## src/rtl/fifo_rd_pkg.sv

```systemverilog
// Shared types for the async-FIFO read-side drain stage.
package fifo_rd_pkg;

    localparam int BUF_DEPTH = 2;

    typedef logic [1:0] occ_t;

endpackage

```

## src/rtl/fifo_rd_buf2.sv

```systemverilog
// Two-entry head/tail output buffer; head_data reads as zero while empty.
module fifo_rd_buf2
    import fifo_rd_pkg::*;
#(
    parameter int WIDTH = 8
) (
    input  logic             clk,
    input  logic             rst_n,
    input  logic             push,
    input  logic             pop,
    input  logic             clr,
    input  logic [WIDTH-1:0] wdata,
    output occ_t             cnt,
    output logic [WIDTH-1:0] head_data
);

    logic [WIDTH-1:0] mem [BUF_DEPTH];
    logic             hd;
    logic             tl;

    always_ff @(posedge clk) begin
        if (!rst_n) begin
            cnt <= '0;
            hd  <= 1'b0;
            tl  <= 1'b0;
            for (int i = 0; i < BUF_DEPTH; i++) mem[i] <= '0;
        end else if (clr) begin
            cnt <= '0;
            hd  <= 1'b0;
            tl  <= 1'b0;
        end else begin
            if (push) begin
                mem[tl] <= wdata;
                tl      <= ~tl;
            end
            if (pop) hd <= ~hd;
            cnt <= cnt + occ_t'(push) - occ_t'(pop);
        end
    end

    assign head_data = (cnt != '0) ? mem[hd] : '0;

endmodule

```

## src/rtl/fifo_rd_stream.sv

```systemverilog
// Read-side drain: issues FIFO reads, absorbs the one-cycle read latency and
// re-presents words on a valid/ready stream through a 2-entry skid buffer.
module fifo_rd_stream
    import fifo_rd_pkg::*;
#(
    parameter int WIDTH = 8,
    parameter int CNT_W = 16
) (
    input  logic             clk,
    input  logic             rst_n,
    input  logic             rempty,
    output logic             rinc,
    input  logic [WIDTH-1:0] rdata,
    input  logic             flush,
    output logic             m_valid,
    input  logic             m_ready,
    output logic [WIDTH-1:0] m_data,
    output logic [CNT_W-1:0] xfer_cnt
);

    occ_t       cnt;
    logic       infl;
    logic       pop;
    logic       arrive;
    logic [2:0] occ_next;

    assign pop    = m_valid && m_ready;
    assign arrive = infl && !flush;

    // Occupancy including the word already in flight, net of this cycle's pop;
    // issuing only while this stays below 2 makes the 2-entry buffer lossless.
    assign occ_next = {1'b0, cnt} + {2'b00, infl} - {2'b00, pop};
    assign rinc     = rst_n && !flush && !rempty && (occ_next < 3'd2);

    assign m_valid = (cnt != '0);

    fifo_rd_buf2 #(.WIDTH(WIDTH)) u_buf (
        .clk       (clk),
        .rst_n     (rst_n),
        .push      (arrive),
        .pop       (pop),
        .clr       (flush),
        .wdata     (rdata),
        .cnt       (cnt),
        .head_data (m_data)
    );

    always_ff @(posedge clk) begin
        if (!rst_n) begin
            infl     <= 1'b0;
            xfer_cnt <= '0;
        end else begin
            infl <= rinc;
            if (pop) xfer_cnt <= xfer_cnt + CNT_W'(1);
        end
    end

endmodule

```

## config.mk

```make
export PLATFORM = asap7
export DESIGN_NAME = fifo_rd_stream
export DESIGN_NICKNAME = d
export VERILOG_FILES = /design/src/rtl/fifo_rd_pkg.sv /design/src/rtl/fifo_rd_buf2.sv /design/src/rtl/fifo_rd_stream.sv
export SDC_FILE = /design/constraint.sdc
export NUM_CORES = 1
export LEC_CHECK = 0
export BUFFER_PORTS_ARGS = -buffer_cell BUFx2_ASAP7_75t_R
export CORE_MARGIN = 1
export CORE_UTILIZATION = 35
export CORNER = TC
export DETAILED_ROUTE_END_ITERATION = 12
export GPL_TIMING_DRIVEN = 0
export REMOVE_ABC_BUFFERS = 1
export SLEW_MARGIN = 20
export SYNTH_ARGS = -nofsm -noshare
export SYNTH_HDL_FRONTEND = slang
export SYNTH_SLANG_ARGS = --single-unit
```

## constraint.sdc

```tcl
# times in ps, capacitances in fF
create_clock -name clk -period 319 [get_ports clk]
set_input_delay 15.95 -clock clk [delete_from_list [all_inputs] [get_ports clk]]
set_output_delay 15.95 -clock clk [all_outputs]
set_load 10 [all_outputs]
```

## asap7_excerpts/config.mk

```make
# Some lines of asap7/config.mk
# A value set with ?= is a default, which the design's own settings replace.
export DONT_USE_CELLS          = *x1p*_ASAP7* *xp*_ASAP7*
export DONT_USE_CELLS          += SDF* ICG*
export IO_PLACER_H             ?= M4
export IO_PLACER_V             ?= M5
export PLACE_DENSITY ?= 0.60
export MIN_ROUTING_LAYER       ?= M2
export MIN_CLK_ROUTING_LAYER   ?= M4
export MAX_ROUTING_LAYER       ?= M7
```

## asap7_excerpts/tech.lef

```lef
# Some lines of asap7/lef/asap7_tech_1x_201209.lef
LAYER M2
  TYPE ROUTING ;
  DIRECTION HORIZONTAL ;
  WIDTH 0.018 ;
  PITCH 0.045 0.036 ;
END M2
LAYER M3
  TYPE ROUTING ;
  DIRECTION VERTICAL ;
  PITCH 0.036 ;
  WIDTH 0.018 ;
END M3
LAYER M4
  TYPE ROUTING ;
  DIRECTION HORIZONTAL ;
  PITCH 0.048 ;
  WIDTH 0.024 ;
END M4
LAYER M5
  TYPE ROUTING ;
  DIRECTION VERTICAL ;
  PITCH 0.048 ;
  WIDTH 0.024 ;
END M5
LAYER M6
  TYPE ROUTING ;
  DIRECTION HORIZONTAL ;
  PITCH 0.064 ;
  WIDTH 0.032 ;
END M6
LAYER M7
  TYPE ROUTING ;
  DIRECTION VERTICAL ;
  PITCH 0.064 ;
  WIDTH 0.032 ;
  TYPE ROUTING ;
  DIRECTION VERTICAL ;
END M7
# Some lines of asap7/lef/asap7sc7p5t_28_R_1x_220121a.lef
SITE asap7sc7p5t
  CLASS CORE ;
  SIZE 0.054 BY 0.270 ;
END asap7sc7p5t
```

## asap7_excerpts/setRC.tcl

```tcl
# Some lines of asap7/setRC.tcl
# kohm/um and fF/um, for estimates until the routed wires are extracted.
set_layer_rc -layer M2 -resistance 4.62311E-02 -capacitance 1.84542E-01
set_layer_rc -layer M3 -resistance 3.63251E-02 -capacitance 1.53955E-01
set_layer_rc -layer M4 -resistance 2.03083E-02 -capacitance 1.89434E-01
set_layer_rc -layer M5 -resistance 1.93005E-02 -capacitance 1.71593E-01
set_layer_rc -layer M6 -resistance 1.18619E-02 -capacitance 1.76146E-01
set_layer_rc -layer M7 -resistance 1.25311E-02 -capacitance 1.47030E-01
set_wire_rc -signal -resistance 3.23151E-02 -capacitance 1.73323E-01
set_wire_rc -clock -resistance 5.13971E-02 -capacitance 1.44549E-01
```

## asap7_excerpts/cells.lib

```liberty
/* Parts of the Liberty data used for synthesis and timing (excerpt, values as in the source).
   Cells: for some kinds of gate, the type with the most instances after synthesis of the first run.
   It also covers part of the worst setup path after synthesis of the first run. Delay tables are
   given for some arcs of that path. Units and nominal conditions, the same in each file, are given
   once. Other cells, attributes and tables are omitted. */
/* asap7/lib/NLDM/asap7sc7p5t_INVBUF_RVT_TT_nldm_220122.lib.gz */
library (asap7sc7p5t_INVBUF_RVT_TT_nldm_211120) {
  delay_model : table_lookup;
  capacitive_load_unit (1,ff);
  leakage_power_unit : "1pW";
  time_unit : "1ps";
  voltage_unit : "1V";
  input_threshold_pct_fall : 50;
  input_threshold_pct_rise : 50;
  nom_temperature : 25;
  nom_voltage : 0.7;
  output_threshold_pct_fall : 50;
  output_threshold_pct_rise : 50;
  slew_lower_threshold_pct_fall : 10;
  slew_lower_threshold_pct_rise : 10;
  slew_upper_threshold_pct_fall : 90;
  slew_upper_threshold_pct_rise : 90;
  operating_conditions (PVT_0P7V_25C) {
    process : 1;
    temperature : 25;
    voltage : 0.7;
  }
  cell (INVx1_ASAP7_75t_R) {
    area : 0.04374;
    leakage_power () {
      value : 51.1588;
    }
    pin (Y) {
      direction : output;
      function : "!A";
    }
    pin (A) {
      direction : input;
      capacitance : 0.619928;
    }
  }
}
/* asap7/lib/NLDM/asap7sc7p5t_SEQ_RVT_TT_nldm_220123.lib */
library (asap7sc7p5t_SEQ_RVT_TT_nldm_220123) {
  lu_table_template (delay_template_7x7) {
    variable_1 : input_net_transition;
    variable_2 : total_output_net_capacitance;
  }
  cell (DFFHQNx1_ASAP7_75t_R) {
    area : 0.2916;
    leakage_power () {
      value : 229.737;
    }
    pin (QN) {
      direction : output;
      function : "IQN";
      timing () {
        related_pin : "CLK";
        timing_sense : non_unate;
        timing_type : rising_edge;
        cell_fall (delay_template_7x7) {
          index_1 ("5, 10, 20, 40, 80, 160, 320");
          index_2 ("0.72, 1.44, 2.88, 5.76, 11.52, 23.04, 46.08");
          values ( \
            "45.3965, 50.6291, 58.9449, 71.3712, 92.0028, 130.155, 205.035", \
            "47.1353, 52.3665, 60.6831, 73.1098, 93.7363, 131.906, 206.78", \
            "50.4067, 55.6394, 63.9543, 76.3841, 97.0178, 135.181, 210.049", \
            "56.0443, 61.2689, 69.5821, 82.014, 102.663, 140.816, 215.688", \
            "63.7522, 69.0054, 77.3232, 89.7627, 110.403, 148.556, 223.446", \
            "74.2208, 79.4393, 87.7537, 100.194, 120.85, 159.017, 233.905", \
            "88.24, 93.4425, 101.744, 114.199, 134.848, 173.039, 247.907" \
          );
        }
      }
    }
    pin (CLK) {
      direction : input;
      capacitance : 0.474736;
    }
    pin (D) {
      direction : input;
      capacitance : 0.558822;
    }
    ff (IQN,IQNN) {
      clocked_on : "CLK";
      next_state : "!D";
    }
  }
}
/* asap7/lib/NLDM/asap7sc7p5t_SIMPLE_RVT_TT_nldm_211120.lib.gz */
library (asap7sc7p5t_SIMPLE_RVT_TT_nldm_211120) {
  lu_table_template (delay_template_7x7_x1) {
    variable_1 : input_net_transition;
    variable_2 : total_output_net_capacitance;
  }
  cell (AND3x1_ASAP7_75t_R) {
    area : 0.08748;
    leakage_power () {
      value : 100.76;
    }
    pin (Y) {
      direction : output;
      function : "(A * B * C)";
    }
    pin (A) {
      direction : input;
      capacitance : 0.589755;
    }
    pin (B) {
      direction : input;
      capacitance : 0.553015;
    }
    pin (C) {
      direction : input;
      capacitance : 0.55229;
    }
  }
  cell (AND4x1_ASAP7_75t_R) {
    area : 0.10206;
    pin (Y) {
      direction : output;
      function : "(A * B * C * D)";
      timing () {
        related_pin : "A";
        timing_sense : positive_unate;
        timing_type : combinational;
        cell_rise (delay_template_7x7_x1) {
          index_1 ("5, 10, 20, 40, 80, 160, 320");
          index_2 ("0.72, 1.44, 2.88, 5.76, 11.52, 23.04, 46.08");
          values ( \
            "26.4162, 30.5538, 37.5555, 49.8117, 72.9478, 118.481, 209.32", \
            "27.5484, 31.7214, 38.6715, 50.9295, 74.0567, 119.622, 210.427", \
            "30.1695, 34.3027, 41.2806, 53.5437, 76.6847, 122.23, 213.064", \
            "35.3455, 39.5415, 46.5247, 58.8428, 82.0134, 127.564, 218.403", \
            "42.5399, 46.7576, 53.8977, 66.5194, 89.9489, 135.52, 226.378", \
            "53.2209, 57.5079, 64.6794, 77.1649, 100.572, 146.763, 237.737", \
            "67.9885, 72.8673, 80.2046, 92.7084, 116.077, 162.231, 253.796" \
          );
        }
      }
    }
    pin (A) {
      direction : input;
      capacitance : 0.59462;
    }
    pin (B) {
      direction : input;
      capacitance : 0.552521;
    }
    pin (C) {
      direction : input;
      capacitance : 0.549304;
    }
    pin (D) {
      direction : input;
      capacitance : 0.567779;
    }
  }
}
```

**Use of the excerpt's cells after synthesis of the first run**

Cells by type:

| cell type | number | total area (um^2) |
|---|---|---|
| DFFHQNx1 | 38 | 11.081 |
| INVx1 | 38 | 1.662 |
| AND3x1 | 19 | 1.662 |
| AND4x1 | 4 | 0.408 |
| other types (26) | 109 | 11.620 |
| total | 208 | 26.434 |

**Worst setup path after synthesis of the first run, arc by arc**

Ideal clock, no wire load.

- Path kind: register to register
- Clock arrival at the launching flip-flop: 0.0 ps

Arc by arc:

| cell type | arc | edge in and out | input transition (ps) | fanout | load (fF) | cell delay (ps) | output arrival (ps) |
|---|---|---|---|---|---|---|---|
| DFFHQNx1 | CLK->QN | rise->fall | 0.0 | 4 | 2.69 | 56.1 | 56.1 |
| INVx1 | A->Y | fall->rise | 33.7 | 3 | 11.15 | 58.7 | 114.8 |
| AND4x1 | A->Y | rise->rise | 100.2 | 5 | 3.14 | 57.8 | 172.6 |
| AND5x1 | D->Y | rise->rise | 36.7 | 1 | 0.56 | 44.4 | 217.0 |
| AO21x1 | B->Y | rise->rise | 15.6 | 1 | 0.56 | 16.5 | 233.4 |

- Data arrival time: 233.4 ps
- Required time: 299.6 ps
- Path slack: 66.2 ps

==> impl_metrics.env, run 1 <==
export IMPL_status="finished clean"
export IMPL_drtIter0Drc=42
export IMPL_seqPwrFrac_pct=61.1
export IMPL_core_area_sq_um=72.32
export IMPL_ys_flop_type="DFFHQNx1"
export IMPL_ctsHoldBuffers=19
export IMPL_initial_core_util_pct=36.55
export IMPL_rr_worst_depth=5
export IMPL_cts_clk_slew_worst_paths_ps=39
export IMPL_hold_path_startpoint="flush"
export IMPL_startpoint_type="flop"
export IMPL_cap_viol_max_count=0
export IMPL_drt_pass1_iter_count=3
export IMPL_post_route_period_util_pct=89.47
export IMPL_ir_worst_vdd_mv=1.804
export IMPL_grt_pass1_wl_microns=806
export IMPL_power_density_nw_per_um2=7189
export IMPL_post_cts_repair_setup_buffers=0
export IMPL_relSlewSlack_pct=56.18
export IMPL_gp_congestion=0.5190
export IMPL_yosysWarningCount=1
export IMPL_async_flop_share_pct=0
export IMPL_holdWs_ps=8.421
export IMPL_endpoint_kind="primary output"
export IMPL_die_w_microns=10.69
export IMPL_remaining_drc_errors=0
export IMPL_cts_tree="built"
export IMPL_layout_min_cycle_time_ps=285.4
export IMPL_synth_common_cells="DFFHQNx1 (38), INVx1 (38), AND3x1 (19)"
export IMPL_synth_seq_cells=38
export IMPL_rsz0062_at_grt="false"
export IMPL_hold_viol=0
export IMPL_fill_cells=409
export IMPL_htreeDepth=2
export IMPL_synthTopCellsByArea="DFFHQNx1 (42%), AND3x1 (6.3%), INVx1 (6.3%)"
export IMPL_final_setup_tns_ps=0
export IMPL_finalSetupViolCount=0
export IMPL_whs_endpoint="infl$_SDFF_PN0_"
export IMPL_cp_required_ps=303
export IMPL_ant_nets=0
export IMPL_grt_max_degree=30
export IMPL_tightest_slew_ps=140.2
export IMPL_yosysSeqAreaShare_pct=41.92
export IMPL_cts_buffer_depth=2
export IMPL_cts_resized=0
export IMPL_power_net_switching_mw=0.05927
export IMPL_clock_fmax_mhz=3504
export IMPL_totalWireLength_microns=492
export IMPL_finalClockSkew_ps=5.187
export IMPL_critical_path_arrival_ps=269
export IMPL_vias=1956
export IMPL_drive_gt1_share_pct=39.85
export IMPL_wl_per_cell_microns=1.500
export IMPL_reg2reg_from="u_buf.cnt[1]$_SDFF_PP0_"
export IMPL_power_leakage_nw=30.03
export IMPL_vias_per_cell=5.963
export IMPL_place_area_sq_um=30.34
export IMPL_die_area_sq_um=114.3
export IMPL_area_delta_synth_final_pct=22.67
export IMPL_netlist_area_sq_um=26.43
export IMPL_cts_root_buf="BUFx2"
export IMPL_path_max_fanout=16
export IMPL_die_h_microns=10.69
export IMPL_grt_overflow=0
export IMPL_swShare_pct=25.43
export IMPL_synth_top_cell_area_share_pct=41.92
export IMPL_layout_nets=278
export IMPL_pwr_share_clk_pct=31.7
export IMPL_io_pins=39
export IMPL_grt_pass1_vias=1897
export IMPL_crit_type="reg2out"
export IMPL_port_buffers=38
export IMPL_internal_power_mw=0.1738
export IMPL_p_comb_share_pct=7.2
export IMPL_grtUsageTotal_pct=5.471
export IMPL_syn_avg_cell_area_sq_um=0.1271
export IMPL_clock_latency_ps=54
export IMPL_synth_largest_area_cell="DFFHQNx1"
export IMPL_syn_instance_count=208
export IMPL_slew_violations=0
export IMPL_design_area_sq_um=32.43
export IMPL_hold_depth=4
export IMPL_synthDistinctLibCells=30
export IMPL_cts_sinks=38
export IMPL_hpwl_microns=340.1
export IMPL_numCtsBuffers=5
export IMPL_ff2ff_setup_slack_ps=36
export IMPL_r2r_end="xfer_cnt[14]$_SDFFE_PN0P_"
export IMPL_diodes=0
export IMPL_hold_path_class="in2reg"
export IMPL_rows=31
## power groups by stage
stage,combinational [mW],sequential [mW],clock [mW]
after floorplan,0.00679,0.149,0
after global placement,0.0128,0.149,0
after detailed placement,0.0128,0.149,0
after CTS,0.0167,0.142,0.0755
after global routing,0.0177,0.142,0.0795
final,0.0168,0.142,0.0740
## critical path, stage by stage, from the launching register on
cell	delay, ps
DFFHQNx1	115
NAND2x1	16
OA211x2	43
BUFx2	37
## placed cells by master, fill, tap and decap left out
| cell type | n |
|---|---|
| AOI21x1 | 1 |
| INVx2 | 2 |
| OAI21x1 | 2 |
| BUFx4f | 1 |
| OR2x2 | 3 |
| OA21x2 | 6 |
| NAND2x1 | 12 |
| AND3x1 | 19 |
| AO21x2 | 1 |
| AND5x1 | 3 |
| XNOR2x2 | 3 |
| OA211x2 | 9 |
| AND2x4 | 1 |
| AO22x1 | 8 |
| INVx3 | 2 |
| NOR3x1 | 2 |
| BUFx2 | 63 |
| OR3x1 | 9 |
| AND2x2 | 9 |
| AO21x1 | 13 |
| INVx1 | 38 |
| OR5x1 | 1 |
| NOR2x1 | 3 |
| DFFHQNx1 | 38 |
| AND4x1 | 4 |
| OA31x2 | 3 |
| AO31x2 | 1 |
| OR4x1 | 6 |
| AOI22x1 | 1 |
| XOR2x2 | 2 |
## registers in the layout, indices dropped and copies added (netlist names), named ones only
| register | count |
|---|---|
| infl | 1 |
| u_buf.cnt | 2 |
| u_buf.hd | 1 |
| u_buf.mem | 16 |
| u_buf.tl | 1 |
| xfer_cnt | 16 |
## final cells by class
class / instances / area [sq um] / share of cell area [%]
Multi-Input combinational cell: 122 / 12.90 / 39.79
Clock buffer: 6 / 0.4811 / 1.484
Clock inverter: 2 / 0.1458 / 0.4496
Timing Repair Buffer: 58 / 4.228 / 13.04
Tap cell: 62 / 1.808 / 5.576
Sequential cell: 38 / 11.08 / 34.17
Inverter: 40 / 1.779 / 5.486
## worst max-delay path by stage
stage	to	slack, ps	cells after the start
after floorplan	xfer_cnt[14]$_SDFFE_PN0P_	37	5
after global placement	xfer_cnt[14]$_SDFFE_PN0P_	37	5
final	m_data[5]	34	3
after global routing	m_data[5]	21	3
after CTS	m_data[5]	31	3
after detailed placement	xfer_cnt[14]$_SDFFE_PN0P_	37	5
## cell families after synthesis
family | count (synthesis) | synth area share, %
AOI/OAI and AO/OA | 45 | 20.19
xor gates and xnor gates | 5 | 3.034
buffers and inverters | 48 | 9.266
DFF | 38 | 41.92
and+or+nand+nor | 72 | 25.59
## per-layer routing
layer,share of wire [%],wire length (microns),up-vias,track usage (%)
M7,0,0,-,0
M6,0,0,0,0
M5,4.1,20,0,1.875
M4,7.3,36,27,2.128
M3,45,222,80,10.50
M2,43,213,1031,12.24
M1,-,-,818,-
## metrics by stage
step | total power, mW | utilization [%] | setup WS, ps | std cells
floorplan | 0.1555 | - | 37.02 | 200
global placement | 0.1616 | 41.96 | 36.52 | 300
detailed placement | 0.1617 | 41.96 | 36.95 | 300
CTS | 0.2345 | 44.74 | 30.73 | 327
global route | 0.2396 | 44.84 | 21.14 | 328
finish | 0.2331 | 44.84 | 33.58 | 328
Note: power is estimated with default switching activity, not from simulation.
==> run 2: changes to the inputs <==
- ABC_AREA: unset -> 1
==> run 2 against run 1 <==
Sequential cell count unchanged. Critical path type unchanged. Utilization increased by 0.32 points. Register-to-register slack improved by 19 ps. Critical path depth up 3. Global-route usage down 0.46 points. Largest cell class unchanged. Synthesized cell count is 0.96% higher. Worst setup slack lost 9.5 ps. Combinational power down 4%. Hold slack better by 2.3 ps. Final cell count grew 1.5%. Clock skew up 0.16 ps.
==> impl_metrics.env, run 2 <==
export IMPL_drive_gt1_share_pct=35.06
export IMPL_grt_max_degree=17
export IMPL_synth_common_cells="INVx1 (46), DFFHQNx1 (38), NAND2x1 (21)"
export IMPL_layout_min_cycle_time_ps=294.9
export IMPL_grt_pass1_vias=1763
export IMPL_relSlewSlack_pct=57.92
export IMPL_yosysSeqAreaShare_pct=42.01
export IMPL_diodes=0
export IMPL_cp_required_ps=303
export IMPL_wl_per_cell_microns=1.324
export IMPL_grt_pass1_wl_microns=743
export IMPL_status="finished clean"
export IMPL_cts_root_buf="BUFx2"
export IMPL_htreeDepth=2
export IMPL_area_delta_synth_final_pct=23.83
export IMPL_ys_flop_type="DFFHQNx1"
export IMPL_layout_common_cells="BUFx2 (63), INVx1 (46), DFFHQNx1 (38)"
export IMPL_post_route_period_util_pct=92.44
export IMPL_crit_chain="INVx2 -> AND3x1 -> AO21x1 -> NAND2x1 -> AND3x1 -> BUFx2"
export IMPL_crit_top_cell="AND3x1"
export IMPL_hold_path_startpoint="rdata[6]"
export IMPL_synthTopCellsByArea="DFFHQNx1 (42%), AO22x1 (8.0%), INVx1 (7.6%)"
export IMPL_hpwl_microns=325.9
export IMPL_endpoint_kind="primary output"
export IMPL_power_leakage_nw=28.12
export IMPL_synth_largest_area_cell="DFFHQNx1"
export IMPL_power_total_mw=0.2308
export IMPL_whs_endpoint="u_buf.mem[1][6]$_SDFFCE_PN0P_"
export IMPL_final_seq_area_sq_um=11.08
export IMPL_cts_clk_slew_worst_paths_ps=41
export IMPL_rows=31
export IMPL_syn_instance_count=210
export IMPL_tightest_slew_ps=134.7
export IMPL_crit_buf_inv=2
export IMPL_fin_ws_ps=24.11
export IMPL_startpoint_type="flop"
export IMPL_critPathSlowestCell="DFFHQNx1"
export IMPL_netlist_area_sq_um=26.38
export IMPL_power_density_nw_per_um2=7067
export IMPL_die_h_microns=10.68
export IMPL_ir_worst_vdd_mv=1.817
export IMPL_finalClockSkew_ps=5.351
export IMPL_post_route_util_pct=45.16
export IMPL_dp_cells=305
export IMPL_ff2ff_setup_slack_ps=55
export IMPL_die_area_sq_um=114.1
export IMPL_io_pins=39
export IMPL_totalWireLength_microns=441
export IMPL_cts_tree="built"
export IMPL_vias_per_cell=5.402
export IMPL_grtUsageTotal_pct=5.013
export IMPL_final_common_cell="BUFx2"
export IMPL_finalSetupViolCount=0
export IMPL_numCtsBuffers=5
export IMPL_rr_worst_depth=6
export IMPL_ant_nets=0
export IMPL_vias=1799
export IMPL_drtIter0Drc=28
export IMPL_critical_path_arrival_ps=279
export IMPL_syn_avg_cell_area_sq_um=0.1256
export IMPL_finalNonFillerCells=333
export IMPL_largestRegisters="u_buf.mem: 16 flops, xfer_cnt: 16 flops, u_buf.cnt: 2 flops"
export IMPL_place_area_sq_um=30.59
export IMPL_layout_nets=283
export IMPL_multiInputGateArea_sq_um=12.73
export IMPL_async_flop_share_pct=0
export IMPL_rsz0062_at_grt="false"
export IMPL_die_w_microns=10.68
export IMPL_path_max_fanout=4
export IMPL_hold_depth=4
export IMPL_cts_resized=0
export IMPL_holdWs_ps=10.73
export IMPL_synthDistinctLibCells=25
export IMPL_hold_viol=0
export IMPL_cp_top_family="simple AND/OR/NAND/NOR gates"
export IMPL_initial_core_util_pct=36.47
export IMPL_drt_pass1_iter_count=4
export IMPL_remaining_drc_errors=0
export IMPL_reg2reg_from="u_buf.cnt[1]$_SDFF_PP0_"
export IMPL_dp_slack_ps=54.72
export IMPL_port_buffers=38
export IMPL_design_area_sq_um=32.66
export IMPL_synth_seq_cells=38
export IMPL_gp_congestion=0.5282
export IMPL_slew_violations=0
export IMPL_cap_viol_max_count=0
export IMPL_yosysWarningCount=1
export IMPL_cts_sinks=38
export IMPL_yosysMostFrequentCell="INVx1"
export IMPL_clock_fmax_mhz=3391
export IMPL_r2r_end="xfer_cnt[13]$_SDFFE_PN0P_"
export IMPL_hold_path_class="in2reg"
export IMPL_final_setup_tns_ps=0
export IMPL_max_stage_delay_ps=69
export IMPL_crit_type="reg2out"
export IMPL_fill_cells=411
export IMPL_synth_top_cell_area_share_pct=42.01
export IMPL_grt_overflow=0
export IMPL_clock_latency_ps=54
export IMPL_cts_buffer_depth=2
export IMPL_core_area_sq_um=72.32
[run 2: changes by cell type after synthesis, moves of 7 or more]
cell,before,now
AO22x1,8,16
AND3x1,19,9
OR3x1,9,2
INVx1,38,46
NOR2x1,3,17
NAND2x1,12,21
AOI21x1,1,8
[run 2: worst max path at each step]
stage,startpoint,to,slack (ps),cells past startpoint
after detailed placement,u_buf.cnt[1]$_SDFF_PP0_,xfer_cnt[13]$_SDFFE_PN0P_,55,6
after global placement,u_buf.cnt[1]$_SDFF_PP0_,xfer_cnt[8]$_SDFFE_PN0P_,57,6
after floorplan,u_buf.cnt[1]$_SDFF_PP0_,xfer_cnt[8]$_SDFFE_PN0P_,75,6
final,u_buf.cnt[1]$_SDFF_PP0_,rinc,24,6
after CTS,u_buf.cnt[1]$_SDFF_PP0_,rinc,22,6
after global routing,u_buf.cnt[1]$_SDFF_PP0_,rinc,12,6
[run 2: kinds of logic (layout without fill, tap and decap cells)]
kind of cell	Yosys count	after routing	share of synthesized area, %
AO/OA/AOI/OAI	53	53	23.71
buffers and inverters	54	115	9.729
flip-flops	38	38	42.01
AND/OR/NAND/NOR	65	65	24.54
[run 2: layout make-up]
| cell class | instances | area share (%) |
|---|---|---|
| multi-input combinational | 118 | 38.97 |
| sequential | 38 | 33.93 |
| timing repair buffer | 58 | 12.95 |
| inverter | 49 | 6.741 |
| tap | 62 | 5.536 |
| clock buffer | 5 | 1.116 |
| clock inverter | 3 | 0.7589 |
[run 2: routing by layer]
| layer | part of all wire (%) | up-vias | global-route usage [%] | routed length, microns |
|---|---|---|---|---|
| M7 | 0 | - | 0 | 0 |
| M4 | 8.4 | 20 | 2.596 | 37 |
| M3 | 46 | 61 | 9.591 | 201 |
| M5 | 3.2 | 0 | 1.313 | 14 |
| M1 | - | 792 | - | - |
| M2 | 42 | 926 | 11.01 | 187 |
| M6 | 0 | 0 | 0 | 0 |
[run 2: report_power, final]
group          internal, mW  leakage [nW]  total [mW]  switching (mW)
combinational       0.00779          19.2      0.0162         0.00840
sequential            0.141          8.32       0.142        0.000745
clock                0.0207         0.622      0.0729          0.0522
[run 2: what timing repair did]
item	CTS	global route
setup endpoints to repair	0	0
hold buffers	20	0
setup buffers	0	0
hold endpoints to repair	22	0
[run 2: worst register-to-register path, stage delays in order, from the launching register on]
cell	delay, ps
DFFHQNx1	69
INVx2	14
OAI21x1	50
NOR2x2	53
NAND3x2	35
OAI21x1	16
AOI21x1	16
==> run 3: changes to the inputs <==
- SYNTH_HIERARCHICAL: unset -> 1
- SYNTH_MINIMUM_KEEP_SIZE: unset -> 0
==> run 3 against run 2 <==
Sequential cell count stayed put. Maximum frequency shrank 2.4%. Clock power is 28% higher. First-iteration DRC count rose by 110%. Largest cell class unchanged. Non-clock buffer count down 9. Design area up 13%. Final cell count is 11% higher. Hold slack got worse by 8.4 ps. Utilization is 2.4 points lower. Total power increased by 12%. Count of clock-buffer cells in the layout is 2 higher. Largest power group unchanged. Register-to-register slack worse by 30 ps.
==> impl_metrics.env, run 3 <==
export IMPL_synth_compound_area_share_pct=22.88
export IMPL_layout_nets=314
export IMPL_hold_viol=0
export IMPL_initial_core_util_pct=36.43
export IMPL_post_cts_repair_setup_buffers=0
export IMPL_diodes=0
export IMPL_grt_pass1_vias=2096
export IMPL_layout_common_cells="BUFx2 (54), INVx1 (43), DFFHQNx1 (37)"
export IMPL_finalNonFillerCells=370
export IMPL_synth_comb_area_leader="simple AND/OR/NAND/NOR gates"
export IMPL_largestRegisters="u_buf/mem: 16 flops, xfer_cnt: 16 flops, u_buf/cnt: 2 flops"
export IMPL_layout_min_cycle_time_ps=302.0
export IMPL_hpwl_microns=412.2
export IMPL_cap_viol_max_count=0
export IMPL_ys_flop_type="DFFHQNx1"
export IMPL_yosysMostFrequentCell="INVx1"
export IMPL_place_area_sq_um=35.21
export IMPL_clock_fmax_mhz=3311
export IMPL_startpoint_type="flop"
export IMPL_finalSetupViolCount=0
export IMPL_remaining_drc_errors=0
export IMPL_numCtsBuffers=5
export IMPL_port_buffers=38
export IMPL_async_flop_share_pct=0
export IMPL_synthTopCellsByArea="DFFHQNx1 (35%), OAI21x1 (9.3%), NAND2x1 (8.6%)"
export IMPL_relSlewSlack_pct=57.18
export IMPL_cts_root_buf="BUFx2"
export IMPL_endpoint_kind="primary output"
export IMPL_critical_path_arrival_ps=286
export IMPL_cts_clk_slew_worst_paths_ps=39
export IMPL_clock_latency_ps=54
export IMPL_core_area_sq_um=86.26
export IMPL_power_total_mw=0.2574
export IMPL_wl_m4_microns=36
export IMPL_grt_pass1_wl_microns=926
export IMPL_final_seq_area_sq_um=11.10
export IMPL_dp_slack_ps=12.81
export IMPL_path_max_fanout=6
export IMPL_totalWireLength_microns=542
export IMPL_drt_m2_wl_microns=239
export IMPL_final_setup_tns_ps=0
export IMPL_wl_per_cell_microns=1.465
export IMPL_vias=2098
export IMPL_post_route_util_pct=42.75
export IMPL_die_w_microns=11.47
export IMPL_syn_instance_count=254
export IMPL_cp_startpoint="u_buf/cnt[0]$_SDFF_PP0_"
export IMPL_grt_overflow=0
export IMPL_netlist_area_sq_um=31.42
export IMPL_synth_common_cells="INVx1 (43), DFFHQNx1 (38), NAND2x1 (31)"
export IMPL_rsz0062_at_grt="false"
export IMPL_wl_m3_microns=250
export IMPL_die_h_microns=11.47
export IMPL_synth_largest_area_cell="DFFHQNx1"
export IMPL_hold_path_class="in2reg"
export IMPL_synth_simple_area_share_pct=31.18
export IMPL_hold_path_startpoint="rdata[1]"
export IMPL_synthDistinctLibCells=26
export IMPL_cts_tree="built"
export IMPL_tightest_slew_ps=137.0
export IMPL_synth_xor_area_share_pct=0.5104
export IMPL_drtIter0Drc=59
export IMPL_synth_seq_cells=38
export IMPL_fin_ws_ps=16.99
export IMPL_cts_sinks=38
export IMPL_rows=34
export IMPL_dp_cells=351
export IMPL_power_density_nw_per_um2=6981
export IMPL_drt_pass1_iter_count=3
export IMPL_slew_violations=0
export IMPL_die_area_sq_um=131.7
export IMPL_yosysWarningCount=33
export IMPL_yosysSeqAreaShare_pct=35.27
export IMPL_synth_top_cell_area_share_pct=35.27
export IMPL_io_pins=39
export IMPL_grtUsageTotal_pct=5.351
export IMPL_ant_nets=0
export IMPL_gp_congestion=0.5090
export IMPL_htreeDepth=2
export IMPL_area_delta_synth_final_pct=17.35
export IMPL_drive_gt1_share_pct=30.79
export IMPL_crit_type="reg2out"
export IMPL_finalClockSkew_ps=4.912
export IMPL_ir_worst_vdd_mv=2.235
export IMPL_fill_cells=451
export IMPL_reg2reg_from="u_buf/cnt[0]$_SDFF_PP0_"
export IMPL_cp_required_ps=303
export IMPL_status="finished clean"
export IMPL_final_common_cell="BUFx2"
export IMPL_grt_max_degree=17
export IMPL_multiInputGateArea_sq_um=17.15
export IMPL_post_route_period_util_pct=94.67
export IMPL_design_area_sq_um=36.87
export IMPL_cts_buffer_depth=2
export IMPL_syn_avg_cell_area_sq_um=0.1237
export IMPL_holdWs_ps=2.368
export IMPL_synthAdderAreaFrac_pct=0
export IMPL_power_leakage_nw=32.22
export IMPL_vias_per_cell=5.670
## run 3: changes by cell type after synthesis, moves of 3 or more
cell / before / now
AOI21x1: 8 / 13
AO22x1: 16 / 0
INVx1: 46 / 43
NAND2x1: 21 / 31
OR3x1: 2 / 8
NOR2x2: 1 / 4
OAI21x1: 7 / 25
NOR2x1: 17 / 23
NAND3x1: 3 / 11
BUFx3: 0 / 3
## run 3: final timing paths
kind / endpoint / slack [ps] / cells past startpoint
setup / recovery: rinc / 17 / 5
hold / removal: u_buf/mem[1][1]$_SDFFCE_PN0P_ / 2 / 4
setup reg to reg: u_buf/hd$_SDFFE_PP0P_ / 25 / 6
hold reg to reg: u_buf/mem[1][6]$_SDFFCE_PN0P_ / 51 / 1
## run 3: worst max-delay path: stages (launching register included)
cell      delay, ps
DFFHQNx2         85
INVx2            26
INVx1            20
AO21x1           26
OA211x2          36
BUFx2            36
## run 3: routing by layer
layer | track usage (%) | share of wire (%) | up-vias
M1 | - | - | 901
M2 | 12.33 | 44 | 1106
M4 | 2.194 | 6.6 | 20
M6 | 0 | 0 | 0
M5 | 1.430 | 2.8 | 0
M7 | 0 | 0 | -
M3 | 10.17 | 46 | 71
## run 3: final cells by class
| cell class | instances | share of cell area [%] |
|---|---|---|
| timing repair buffer | 49 | 9.688 |
| sequential | 38 | 30.09 |
| inverter | 48 | 6.050 |
| clock buffer | 7 | 2.096 |
| clock inverter | 1 | 0.1977 |
| tap | 68 | 5.378 |
| multi-input combinational | 159 | 46.50 |
## run 3: timing repair
item,in CTS,in global routing
hold buffers,10,1
setup endpoints to repair,0,1
hold endpoints to repair,24,1
resized for setup,0,1
## run 3: power by group
group	internal, mW	switching [mW]	total (mW)
Combinational	0.00781	0.0141	0.0219
Sequential	0.141	0.00126	0.142
Clock	0.0435	0.0497	0.0932
## run 3: kinds of logic (layout without fill, tap and decap cells)
family          Yosys count  after routing
compound gates           63             63
xor+xnor                  1              1
buf+inv                  57            105
flops                    38             38
simple gates             95             95
